==> config.mk <==
export PLATFORM = ihp-sg13g2
export DESIGN_NAME = fib_job_scheduler
export DESIGN_NICKNAME = d
export VERILOG_FILES = /design/src/rtl/fib_job_scheduler.sv
export SDC_FILE = /design/constraint.sdc
export NUM_CORES = 1
export LEC_CHECK = 0
export BUFFER_PORTS_ARGS = -buffer_cell sg13g2_buf_4
export CORE_ASPECT_RATIO = 0.7
export CORE_MARGIN = 24
export CORE_UTILIZATION = 54
export DETAILED_ROUTE_END_ITERATION = 8
export GPL_TIMING_DRIVEN = 1
export HOLD_SLACK_MARGIN = 0.05
export PLACE_DENSITY_LB_ADDON = 0.1
export RECOVER_POWER = 100
export SLEW_MARGIN = 25
export SYNTH_ARGS = -nofsm -noshare
export SYNTH_HDL_FRONTEND = slang
export SYNTH_SLANG_ARGS = --single-unit
==> constraint.sdc <==
create_clock -name clk -period 1.42 [get_ports clk]
set_input_delay 0.142 -clock clk [delete_from_list [all_inputs] [get_ports clk]]
set_output_delay 0.142 -clock clk [all_outputs]
set_load 0.005 [all_outputs]
==> src/rtl/fib_job_scheduler.sv <==
// Shares one iterative Fibonacci engine among NREQ requesters. A round-robin arbiter grants
// one job at a time, and results return on a single valid/ready response channel.
module fib_job_scheduler #(
    parameter int unsigned NREQ  = 4,
    parameter int unsigned WIDTH = 14,
    parameter int unsigned IDXW  = 5,
    localparam int unsigned IDW  = (NREQ > 1) ? $clog2(NREQ) : 1
) (
    input  logic                 clk,
    input  logic                 clr,
    input  logic [NREQ-1:0]      req_valid,
    input  logic [NREQ*IDXW-1:0] req_index,
    output logic [NREQ-1:0]      req_ready,
    output logic                 rsp_valid,
    input  logic                 rsp_ready,
    output logic [IDW-1:0]       rsp_id,
    output logic [WIDTH-1:0]     rsp_f,
    output logic                 rsp_ovf,
    output logic                 busy
);

    typedef enum logic [1:0] {StIdle, StCalc, StResp} state_e;

    state_e            state_q, state_d;
    logic [IDW-1:0]    ptr_q, ptr_d;
    logic [IDW-1:0]    id_q, id_d;
    logic [IDXW-1:0]   n_q, n_d;
    logic [IDXW-1:0]   cnt_q, cnt_d;
    logic [WIDTH-1:0]  a_q, a_d;
    logic [WIDTH-1:0]  b_q, b_d;
    logic              a_ovf_q, a_ovf_d;
    logic              b_ovf_q, b_ovf_d;
    logic [WIDTH-1:0]  f_q, f_d;
    logic              ovf_q, ovf_d;

    logic [NREQ-1:0]   grant;
    logic [IDW-1:0]    grant_id;
    logic [IDXW-1:0]   grant_n;
    logic              found;
    int unsigned       idx;
    logic [WIDTH:0]    sum;

    // Search starts just after the last served requester, so it has lowest priority.
    always_comb begin
        grant    = '0;
        grant_id = '0;
        grant_n  = '0;
        found    = 1'b0;
        idx      = 0;
        for (int unsigned k = 1; k <= NREQ; k++) begin
            idx = (int'(ptr_q) + k) % NREQ;
            if (!found && req_valid[idx]) begin
                found       = 1'b1;
                grant[idx]  = 1'b1;
                grant_id    = IDW'(idx);
                grant_n     = req_index[idx*IDXW +: IDXW];
            end
        end
    end

    assign req_ready = (clr && state_q == StIdle) ? grant : '0;
    assign rsp_valid = (state_q == StResp);
    assign rsp_id    = id_q;
    assign rsp_f     = f_q;
    assign rsp_ovf   = ovf_q;
    assign busy      = (state_q != StIdle);

    always_comb begin
        state_d = state_q;
        ptr_d   = ptr_q;
        id_d    = id_q;
        n_d     = n_q;
        cnt_d   = cnt_q;
        a_d     = a_q;
        b_d     = b_q;
        a_ovf_d = a_ovf_q;
        b_ovf_d = b_ovf_q;
        f_d     = f_q;
        ovf_d   = ovf_q;
        sum     = {1'b0, a_q} + {1'b0, b_q};
        unique case (state_q)
            StIdle: begin
                if (found) begin
                    id_d    = grant_id;
                    n_d     = grant_n;
                    cnt_d   = '0;
                    a_d     = '0;
                    b_d     = WIDTH'(1);
                    a_ovf_d = 1'b0;
                    b_ovf_d = 1'b0;
                    state_d = StCalc;
                end
            end
            StCalc: begin
                if (cnt_q == n_q) begin
                    f_d     = a_q;
                    ovf_d   = a_ovf_q;
                    state_d = StResp;
                end else begin
                    // Sticky flags keep the overflow indication exact after wrap-around.
                    a_d     = b_q;
                    a_ovf_d = b_ovf_q;
                    b_d     = sum[WIDTH-1:0];
                    b_ovf_d = b_ovf_q | a_ovf_q | sum[WIDTH];
                    cnt_d   = cnt_q + IDXW'(1);
                end
            end
            StResp: begin
                if (rsp_ready) begin
                    ptr_d   = id_q;
                    state_d = StIdle;
                end
            end
            default: state_d = StIdle;
        endcase
    end

    always_ff @(posedge clk) begin
        if (!clr) begin
            state_q <= StIdle;
            ptr_q   <= IDW'(NREQ - 1);
            id_q    <= '0;
            n_q     <= '0;
            cnt_q   <= '0;
            a_q     <= '0;
            b_q     <= '0;
            a_ovf_q <= 1'b0;
            b_ovf_q <= 1'b0;
            f_q     <= '0;
            ovf_q   <= 1'b0;
        end else begin
            state_q <= state_d;
            ptr_q   <= ptr_d;
            id_q    <= id_d;
            n_q     <= n_d;
            cnt_q   <= cnt_d;
            a_q     <= a_d;
            b_q     <= b_d;
            a_ovf_q <= a_ovf_d;
            b_ovf_q <= b_ovf_d;
            f_q     <= f_d;
            ovf_q   <= ovf_d;
        end
    end

endmodule

* Yosys cells after proc, flatten, opt, wreduce, memory -nomap -nowiden
Index checks and enable logic that the tools add are counted.
** Word-level totals
- Bits in registers :: 61
- Output and inout port bits :: 23
- Input bits :: 27
- Word-level logic and storage cells :: 115
** Operators by class
- Muxes and demuxes :: 51
- Order comparisons :: 8
- $mul :: 4
- Add/subtract/negate cells :: 6
- Eq/ne operators :: 7
- Reduce and logical (&&, ||, !) cells :: 19
- Shift operators :: 4
- Bitwise operators :: 5
** Operators with widths (count)
- 20-bit by 6-bit variable part select with 5-bit output :: 4
- 14-bit 2-to-1 mux :: 4
- 14-bit case mux with 2 select lines :: 2
- 5-bit 2-to-1 mux :: 6
- 2-bit by 3-bit multiplier with 5-bit output (second input constant) :: 4
- 4-bit 2-to-1 mux :: 5
- 14-bit by 14-bit adder with 15-bit output :: 1
- 1-bit 2-to-1 mux :: 15
- 2-bit 2-to-1 mux :: 7
- 2-bit by 3-bit < comparator with 1-bit output (second input constant) :: 4
- 4-bit bitwise OR :: 3
- 5-bit case mux with 2 select lines :: 1
- 1-bit binary-select mux with 2-bit select :: 4
- 1-bit demux with 2-bit select :: 4
- 2-bit by 1-bit >= comparator with 1-bit output (second input constant) :: 4
- 1-bit logical AND :: 8
- 2-bit inequality test (second input constant) :: 3
- 2-bit case mux with 3 select lines :: 1
- 2-bit AND reduction :: 3
- 3-bit AND reduction :: 2
- 5-bit by 1-bit adder with 5-bit output (second input constant) :: 1
- 5-bit equality test :: 1
- 2-bit by 1-bit adder with 2-bit output (second input constant) :: 2
- 2-bit adder (second input constant) :: 2
- other kinds (8) :: 13

* Logic depth before layout (Yosys ltp)
Gate-level depths: netlist (run 1).
- Depth after elaboration :: 15
- Gate-level depth with buffers :: 12
- Mapped depth without buffers :: 9

* Least setup slack after synthesis (run 1)
OpenSTA, ideal clock, no wires.
- Kind :: register to register
- Start :: register a_q[4]
- End :: register b_q[12]
- Setup slack :: -116 ps
- Path buffers :: 2
- Arrival :: 1410 ps
- Required time :: 1294 ps
- Cell stages (with the launch flop) :: 12
- Period minus slack after synthesis :: 1536 ps
- Cells stage by stage :: dfrbpq_1 -> buf_8 -> or2_1 -> buf_2 -> and3_1 -> a21o_1 -> a221oi_1 -> a21oi_2 -> o21ai_1 -> xnor2_1 -> mux2_1 -> a21oi_1
** Between the ends
- Cells in the longest elaborated chain, start to end :: 3
** RTL lines
- from (decl) :: RTL line 29 : logic [WIDTH-1:0] a_q, a_d;
- from (signal assigned) :: RTL line 125 : a_q <= '0;
- from (signal assigned) :: RTL line 137 : a_q <= a_d;
- 14-bit by 14-bit adder with 15-bit output :: RTL line 80 : sum = {1'b0, a_q} + {1'b0, b_q};
- 14-bit 2-to-1 mux :: RTL line 95 : if (cnt_q == n_q) begin
- 14-bit case mux with 2 select lines :: RTL line 81 : unique case (state_q)
- to (signal assigned) :: RTL line 126 : b_q <= '0;
- to (signal assigned) :: RTL line 138 : b_q <= b_d;
- to (decl) :: RTL line 30 : logic [WIDTH-1:0] b_q, b_d;
Every way passes these cells. The select of a mux whose other input is x is not followed.
A chain may end at the register's enable or synchronous reset.

* Worst setup path after layout (run 1)
- Start :: register b_q[1]
- End :: register b_q[10]
** Between the ends
- Cells in the longest elaborated chain, start to end :: 3
** RTL lines (RTL line)
- 14-bit by 14-bit adder with 15-bit output :: 80
- 14-bit 2-to-1 mux :: 95
- 14-bit case mux with 2 select lines :: 81
Every way passes these cells. The select of a mux whose other input is x is not followed.

==> results.cfg, run 1 <==
[outcome]
status = finished, violations left
violations = max-fanout violations, negative setup slack

[timing]
max_freq_mhz = 637
setup_viol = 8
hold_ws_ns = 0.153
period_share = 1.11
hold_violations = 0
relSlewSlack = 0.913
drv_fanout = 1
rsz0062_at_grt = true
tightest_slew_ns = 0.219
skew_ns = 0.00611
timing.final.crit_period_ns = 1.57
setup_slack_ns = -0.150
slew_viol_final = 0
fin_setup_tns_ns = -0.934

[setup_path]
cp_slowest_cell = dfrbpq_2
cp_data_arrival_time_ns = 1.77
worstPathMaxFanout = 6
critPathTopFamily = compound AO/OA/AOI/OAI gates
cp.required_ns = 1.62
critPathLaunchType = register
slowest_delay_ns = 0.19
crit_chain = a22oi_1, o21ai_1, buf_2, a21o_1, a221oi_1, a21oi_2, buf_2, xor2_1, o21ai_1, a22oi_1, nor2_1
crit_type = reg2reg
timing.critical_path.to_type = register
crit_buf_inv = 2

[yosys]
syn_area_um2 = 7260
synth_cells = 521
post-synth-top-area-cell = dfrbpq_1
synth-seq-cells = 61
synth_commonest_cells = dfrbpq_1, nand2_1, a21oi_1, o21ai_1, nor2_1
ys_seq_area_frac = 0.411
synth_top_area_frac = 0.411
yosys.cell_types.count = 31
synth_warnings = 1
synth-main-ff-cell = dfrbpq_1
yosysMostFrequentCell = dfrbpq_1
synth_area_leaders = dfrbpq_1, a21oi_1, o21ai_1
avgSynthCellArea_um2 = 13.9

[global_route]
grt_pass1_wl_um = 25600
gr-total-overflow = 0
grt_max_degree = 17
grtUsageTotal = 0.0798
antenna_found_initial = 0
grt_pass1_vias = 4208

[cells_and_area]
area_growth_pct = 30.7
antennaDiodeCount = 0
fin_cells = 723
drive_gt1_frac = 0.122
final_area_um2 = 9490
layout.nets = 739

[clock_tree]
clk_pin_slew_ns = 0.03
tritoncts = built
insertion_delay_ns = 0.33
cts-root-buf = buf_4
clk_path_buf_depth = 2
cts_made_buffers = 17
htreeDepth = 4
clock-sinks = 61

[min_path]
min_path_type = in2reg

[detailed_routing]
firstDrtPassIters = 4
drt_first_iter_violations = 288
wl_um = 15700
vias = 4277
viasPerCell = 5.92
wl_per_cell_um = 21.7
drtAntennaViolNets = 0
remaining_drc_errors = 0

[floorplanning]
initial_utilization = 0.556
fp-row-count = 25
die_h_um = 145
die_width_um = 187
io_pins = 50
n_tap_cell = 0
coreArea_um2 = 13100
dieArea_um2 = 27100

[placed_design]
numPortBuffers = 49
dpl_cell_area_um2 = 8810
dp_cells = 680
hpwl_um = 12200
place.gp.congestion = 0.475

[power]
seq_power_share = 0.482
p_leak_nw = 276
p_per_area_nw_per_um2 = 533
p_sw_frac = 0.241
comb_power_share = 0.227
p_switching_mw = 1.22
vdd_ir_drop_max_v = 0.00572
p_int_mw = 3.84
power.share.clock = 0.291

[run]
maxCapViolCount = 0
[worst reg2reg max path: cells and delay by family, from the launching register on]
kind	cells	stage delay [ns]
AO/OA/AOI/OAI	7	0.86
XOR/XNOR	1	0.11
buffers and inverters	2	0.23
flip-flops	1	0.19
AND/OR/NAND/NOR	1	0.06
[layout by cell type (no fill, tap or decap), types with 9 or more instances in the layout]
master	Yosys	routed
inv_1	16	19
nor2_1	48	47
buf_2	6	16
tiehi	1	61
buf_1	40	97
dlygate4sd2_1	0	19
buf_8	3	22
a22oi_1	32	32
nand3_1	37	37
xnor2_1	11	11
a21oi_1	58	54
o21ai_1	49	49
a21o_1	11	11
buf_4	4	33
nand2_1	59	59
nand3b_1	9	9
dfrbpq_1	61	53
nor3_1	11	11
xor2_1	11	11
[kinds of logic (layout without fill, tap and decap cells)]
family          Yosys count  count (layout)  synth area share
simple gates            211             211             0.251
buf+inv                  69             211            0.0772
xor+xnor                 22              22            0.0440
mux                       1               1           0.00250
flops                    61              61             0.411
other cells               1              61          0.000999
compound gates          156             156             0.213
[layer usage]
metal	global-route usage	up-vias	wire, um
Metal1	-	2195	-
Metal2	0.194	1919	7870
Metal3	0.130	161	7140
Metal4	0.000650	2	686
Metal5	0	-	16
[path summary, 6_finish.rpt]
check | start | endpoint | slack [ns] | depth (start not counted)
setup / recovery | b_q[1] | b_q[10] | -0.15 | 11
hold / removal | req_valid[3] | rsp_id[0] | 0.15 | 5
setup reg to reg | b_q[1] | b_q[10] | -0.15 | 11
hold reg to reg | rsp_f[8] | rsp_f[8] | 0.30 | 2
[stage by stage]
step,power (mW),util,setup WS (ns)
6_report,5.06,0.727,-0.150
5_1_grt,5.29,0.727,-0.255
4_1_cts,5.05,0.720,-0.116
3_5_place_dp,3.53,0.674,-0.147
3_3_place_gp,3.50,0.674,-0.0631
2_1_floorplan,3.06,-,-0.0922
[power groups by stage]
stage | combinational (mW) | sequential, mW | clock, mW
after floorplan | 0.603 | 2.46 | 0
after global placement | 1.04 | 2.46 | 0
after detailed placement | 1.07 | 2.46 | 0
after CTS | 1.12 | 2.44 | 1.50
after global routing | 1.27 | 2.44 | 1.58
final | 1.15 | 2.44 | 1.47
[state kept, by name, summed over array words and instances, names as in the netlist, 2 cells and up]
| register | count |
|---|---|
| a_q | 14 |
| b_q | 14 |
| rsp_f | 14 |
| cnt_q | 5 |
| n_q | 5 |
| ptr_q | 2 |
| rsp_id | 2 |
| state_q | 2 |
[area by class of cell]
type	count	area [um2]
sequential	61	3000
clock inverter	3	16.3
timing repair buffer	165	1740
clock buffer	27	464
multi-input combinational	390	3740
tie	61	443
fill	634	3570
inverter	16	87.1
[timing repair]
item                                   4_1_cts  5_1_grt
setup buffers                                6        6
hold buffers                                 3        0
resized for setup                            6       29
setup endpoints to repair                   13       47
pin swaps                                   11        8
endpoints found under the hold margin        4        0
Power figures use the tool's default switching activity.
==> run 2, diff against run 1 <==
ABC_CLOCK_PERIOD_IN_PS = 1420   (was unset)
SETUP_SLACK_MARGIN = 0.05   (was unset)
==> run 2 against run 1 <==
  * The run still ends with max-fanout violations, negative setup slack unresolved
  * Cell count grew 0.28%
  * Routed wire length increased by 5.7%
  * Die area did not move
  * Total power up 0.35%
  * Critical path type unchanged
  * Highest routed layer unchanged
==> results.cfg, run 2 (same netlist as run 1, synthesis figures left out) <==
[setup_path]
crit_type = reg2reg
cp.required_ns = 1.63
critPathLaunchType = register
cp_data_arrival_time_ns = 1.78
worstPathMaxFanout = 4
timing.critical_path.to_type = register

[floorplanning]
dieArea_um2 = 27100
fp-row-count = 25
initial_utilization = 0.556
die_width_um = 187
die_h_um = 145
io_pins = 50
coreArea_um2 = 13100
n_tap_cell = 0

[cells_and_area]
drive_gt1_frac = 0.141
layout.nets = 739
layout_commonest_cell = buf_1
nFillCells = 614
antennaDiodeCount = 0
area_growth_pct = 32.1
final_area_um2 = 9600
layout_common_cells = buf_1, tiehi, nand2_1, dfrbpq_1, a21oi_1

[clock_tree]
tritoncts = built
cts_made_buffers = 17
clk_pin_slew_ns = 0.03
htreeDepth = 4
clk_path_buf_depth = 2
insertion_delay_ns = 0.33
clock-sinks = 61
cts-root-buf = buf_4

[timing]
skew_ns = 0.00698
hold_ws_ns = 0.153
max_freq_mhz = 638
timing.final.crit_period_ns = 1.57
relSlewSlack = 0.898
tightest_slew_ns = 0.255
rsz0062_at_grt = true
drv_fanout = 1
hold_violations = 0
slew_viol_final = 0
period_share = 1.10
setup_viol = 19
setup_slack_ns = -0.147

[detailed_routing]
firstDrtPassIters = 4
drtAntennaViolNets = 0
wl_per_cell_um = 22.9
vias = 4284
drt_first_iter_violations = 277
remaining_drc_errors = 0
wl_um = 16600
viasPerCell = 5.91

[power]
vdd_ir_drop_max_v = 0.0144
p_leak_nw = 274
p_per_area_nw_per_um2 = 529

[placed_design]
hpwl_um = 12300
dpl_cell_area_um2 = 8800
place.gp.congestion = 0.471
numPortBuffers = 49

[outcome]
status = finished, violations left
violations = max-fanout violations, negative setup slack

[global_route]
grt_max_degree = 17
grt_pass1_vias = 4311
grtUsageTotal = 0.0838
grt_pass1_wl_um = 26700
antenna_found_initial = 0
gr-total-overflow = 0

[run]
maxCapViolCount = 0

[min_path]
min_path_type = in2reg
[run 2: worst paths after layout]
check             slack [ns]  depth (start not counted)          from   endpoint
setup / recovery       -0.15                         11        b_q[1]     b_q[6]
hold / removal          0.15                          5  req_valid[1]  rsp_id[0]
setup reg to reg       -0.15                         11        b_q[1]     b_q[6]
hold reg to reg         0.30                          2     rsp_f[11]  rsp_f[11]
[run 2: area by class of cell]
type                    instances  area [um2]  area share
multi-input cells             390        3820       0.398
flip-flops and latches         61        3000       0.313
repair buffers                165        1750       0.183
clock buffers                  29         479      0.0499
tie cells                      61         443      0.0461
inverters                      16        87.1     0.00908
clock inverters                 3        16.3     0.00170
[run 2: timing repair]
action                                 4_1_cts  5_1_grt
pin swaps                                   17       22
setup buffers                               13        4
gates resized for setup                     14       35
endpoints found under the hold margin        4        0
hold buffers                                 3        0
setup endpoints to repair                   13       55
[run 2: per-stage QoR]
| stage | setup TNS, ns | util | worst slack [ns] | total power, mW | instances |
|---|---|---|---|---|---|
| after CTS | -0.655 | 0.727 | -0.104 | 5.06 | 727 |
| final | -1.10 | 0.735 | -0.147 | 5.08 | 725 |
| after global routing | -4.66 | 0.735 | -0.262 | 5.31 | 725 |
| after floorplan | -0.240 | - | -0.0922 | 3.06 | 581 |
| after global placement | -0.282 | 0.674 | -0.0717 | 3.50 | 680 |
| after detailed placement | -0.632 | 0.674 | -0.150 | 3.53 | 680 |
[run 2: where the power goes]
part | total (mW) | internal, mW | switching [mW]
clock network | 1.49 | 0.948 | 0.546
logic | 1.14 | 0.481 | 0.661
registers | 2.44 | 2.41 | 0.0326
[run 2: layer usage]
metal,track usage,wire length (um),vias to the layer above
Metal2,0.208,8680,1916
Metal4,0.00211,766,4
Metal3,0.133,7170,161
Metal1,-,-,2203
Metal5,0,6,-
[run 2: worst max-delay path, stage by stage (launching register included)]
cell and delay, ns:
dfrbpq_2 0.19, a22oi_1 0.12, o21ai_1 0.11, a221oi_1 0.15, buf_2 0.14, a21oi_2 0.07, o21ai_1 0.14, a21oi_2 0.12
xnor2_1 0.13, buf_1 0.10, nand4_1 0.11, nand3b_1 0.07
==> run 3, diff against run 2 <==
--- a/config.mk
+++ b/config.mk
@@ -14,5 +14,5 @@
 export GPL_TIMING_DRIVEN = 1
 export HOLD_SLACK_MARGIN = 0.05
-export PLACE_DENSITY_LB_ADDON = 0.1
+export PLACE_DENSITY = 0.79
 export RECOVER_POWER = 100
 export SETUP_SLACK_MARGIN = 0.05
==> constraint.sdc (replaced) <==
create_clock -name clk -period 1.42 [get_ports clk]
set_input_delay 0.071 -clock clk [delete_from_list [all_inputs] [get_ports clk]]
set_output_delay 0.071 -clock clk [all_outputs]
set_load 0.005 [all_outputs]
==> run 3 against run 2 <==
  * The run still ends with max-fanout violations, negative setup slack unresolved
  * Combinational power barely moved
  * Critical path depth fell by 1
  * Global-route usage fell by 0.18 points
  * Largest power group unchanged
  * Highest routed layer unchanged
==> results.cfg, run 3 (same netlist as run 1, synthesis figures left out) <==
[outcome]
status = finished, violations left
violations = max-fanout violations, negative setup slack

[power]
p_per_area_nw_per_um2 = 528
comb_power_share = 0.222
p_sw_frac = 0.241
seq_power_share = 0.483
p_leak_nw = 274
p_int_mw = 3.84
p_switching_mw = 1.22
power.share.clock = 0.295
vdd_ir_drop_max_v = 0.00746

[floorplanning]
n_tap_cell = 0
dieArea_um2 = 27100
die_width_um = 187
die_h_um = 145
fp-row-count = 25
io_pins = 50
coreArea_um2 = 13100
initial_utilization = 0.556

[detailed_routing]
wl_per_cell_um = 22.5
drtAntennaViolNets = 0
vias = 4271
remaining_drc_errors = 0
firstDrtPassIters = 7
wl_um = 16400
viasPerCell = 5.87
drt_first_iter_violations = 301

[setup_path]
timing.critical_path.to_type = register
critPathLaunchType = register
worstPathMaxFanout = 4
cp_data_arrival_time_ns = 1.84
slowest_delay_ns = 0.19
critPathMostFrequentCell = o21ai_1
crit_chain = a22oi_1, o21ai_1, buf_2, a21o_1, a221oi_1, a21oi_2, o21ai_1, xnor2_1, mux2_1, a21oi_1
r2r_slack_ns = -0.22
crit_type = reg2reg
cp_slowest_cell = dfrbpq_2
cp.required_ns = 1.62

[timing]
tightest_slew_ns = 0.249
setup_slack_ns = -0.215
slew_viol_final = 0
fin_setup_tns_ns = -1.13
period_share = 1.15
skew_ns = 0.00448
setup_viol = 8
relSlewSlack = 0.901
rsz0062_at_grt = true
drv_fanout = 1
max_freq_mhz = 612
timing.final.crit_period_ns = 1.64
hold_violations = 0

[clock_tree]
cts_made_buffers = 17
clock-sinks = 61
clk_path_buf_depth = 2
clk_pin_slew_ns = 0.03
htreeDepth = 4
cts-root-buf = buf_4
tritoncts = built
insertion_delay_ns = 0.33

[cells_and_area]
layout_common_cells = buf_1, tiehi, nand2_1, a21oi_1
drive_gt1_frac = 0.141
nFillCells = 608
layout_commonest_cell = buf_1
register_area_um2 = 3010
layout.nets = 742
multi_input_area_um2 = 3790
fin_cells = 728
area_growth_pct = 31.8
antennaDiodeCount = 0

[placed_design]
hpwl_um = 12400
dp_cells = 680
pre_cts_ws_ns = -0.156
numPortBuffers = 49
place.gp.congestion = 0.475

[global_route]
antenna_found_initial = 0
grt_pass1_vias = 4306
grt_pass1_wl_um = 26300
grt_max_degree = 17
gr-total-overflow = 0
grtUsageTotal = 0.0820

[min_path]
min_path_type = in2reg

[run]
maxCapViolCount = 0
## run 3: changes by cell type in the layout (fill, tap and decap cells not counted), sizes merged
cell,before,now
buf,171,176
dlygate4sd1,1,0
dlygate4sd3,3,2
## run 3: critical path: cells and delay by family (launching register included)
| family | cells | cell delay (ns) |
|---|---|---|
| flip-flops | 1 | 0.19 |
| multiplexers | 1 | 0.19 |
| XOR/XNOR | 1 | 0.14 |
| buffers and inverters | 1 | 0.11 |
| AO/OA/AOI/OAI | 7 | 0.88 |
## run 3: metal layers
layer	vias up	wire, um	GRT usage
Metal3	160	7050	0.130
Metal1	2204	-	-
Metal5	-	24	0
Metal2	1903	8330	0.202
Metal4	4	951	0.00341
## run 3: cell type report
type                       count  area share
clock inverter                 3     0.00171
clock buffer                  29      0.0500
timing repair buffer         168       0.183
multi-input combinational    390       0.396
inverter                      16     0.00910
sequential                    61       0.314
tie                           61      0.0462
## run 3: worst paths after layout
kind | from | end | cells after the start
worst max-delay path | a_q[1] | b_q[12] | 10
worst min register to register | rsp_f[11] | rsp_f[11] | 2
worst min-delay path | req_valid[3] | rsp_id[0] | 5
worst max register to register | a_q[1] | b_q[12] | 10
## run 3: what timing repair did
item	in CTS	in global routing
pin swaps	11	35
endpoints found under the hold margin	9	0
setup endpoints to repair	29	49
resized for setup	20	33
hold buffers	2	0
setup buffers	6	9
## run 3: power groups by stage
stage	clock [mW]	combinational [mW]	sequential, mW
final	1.49	1.12	2.44
after global routing	1.60	1.24	2.44
after CTS	1.52	1.04	2.44
after detailed placement	0	1.02	2.46
after global placement	0	0.989	2.46
after floorplan	0	0.605	2.46
## run 3: per-stage QoR
| stage | total power [mW] | hold slack [ns] | utilization | instance area, um2 |
|---|---|---|---|---|
| after floorplan | 3.06 | 0.202 | - | 7720 |
| after global placement | 3.45 | 0.268 | 0.671 | 8770 |
| after detailed placement | 3.48 | 0.272 | 0.671 | 8770 |
| after CTS | 5.00 | 0.0573 | 0.719 | 9400 |
| after global routing | 5.29 | 0.0941 | 0.733 | 9570 |
| final | 5.06 | 0.0602 | 0.733 | 9570 |
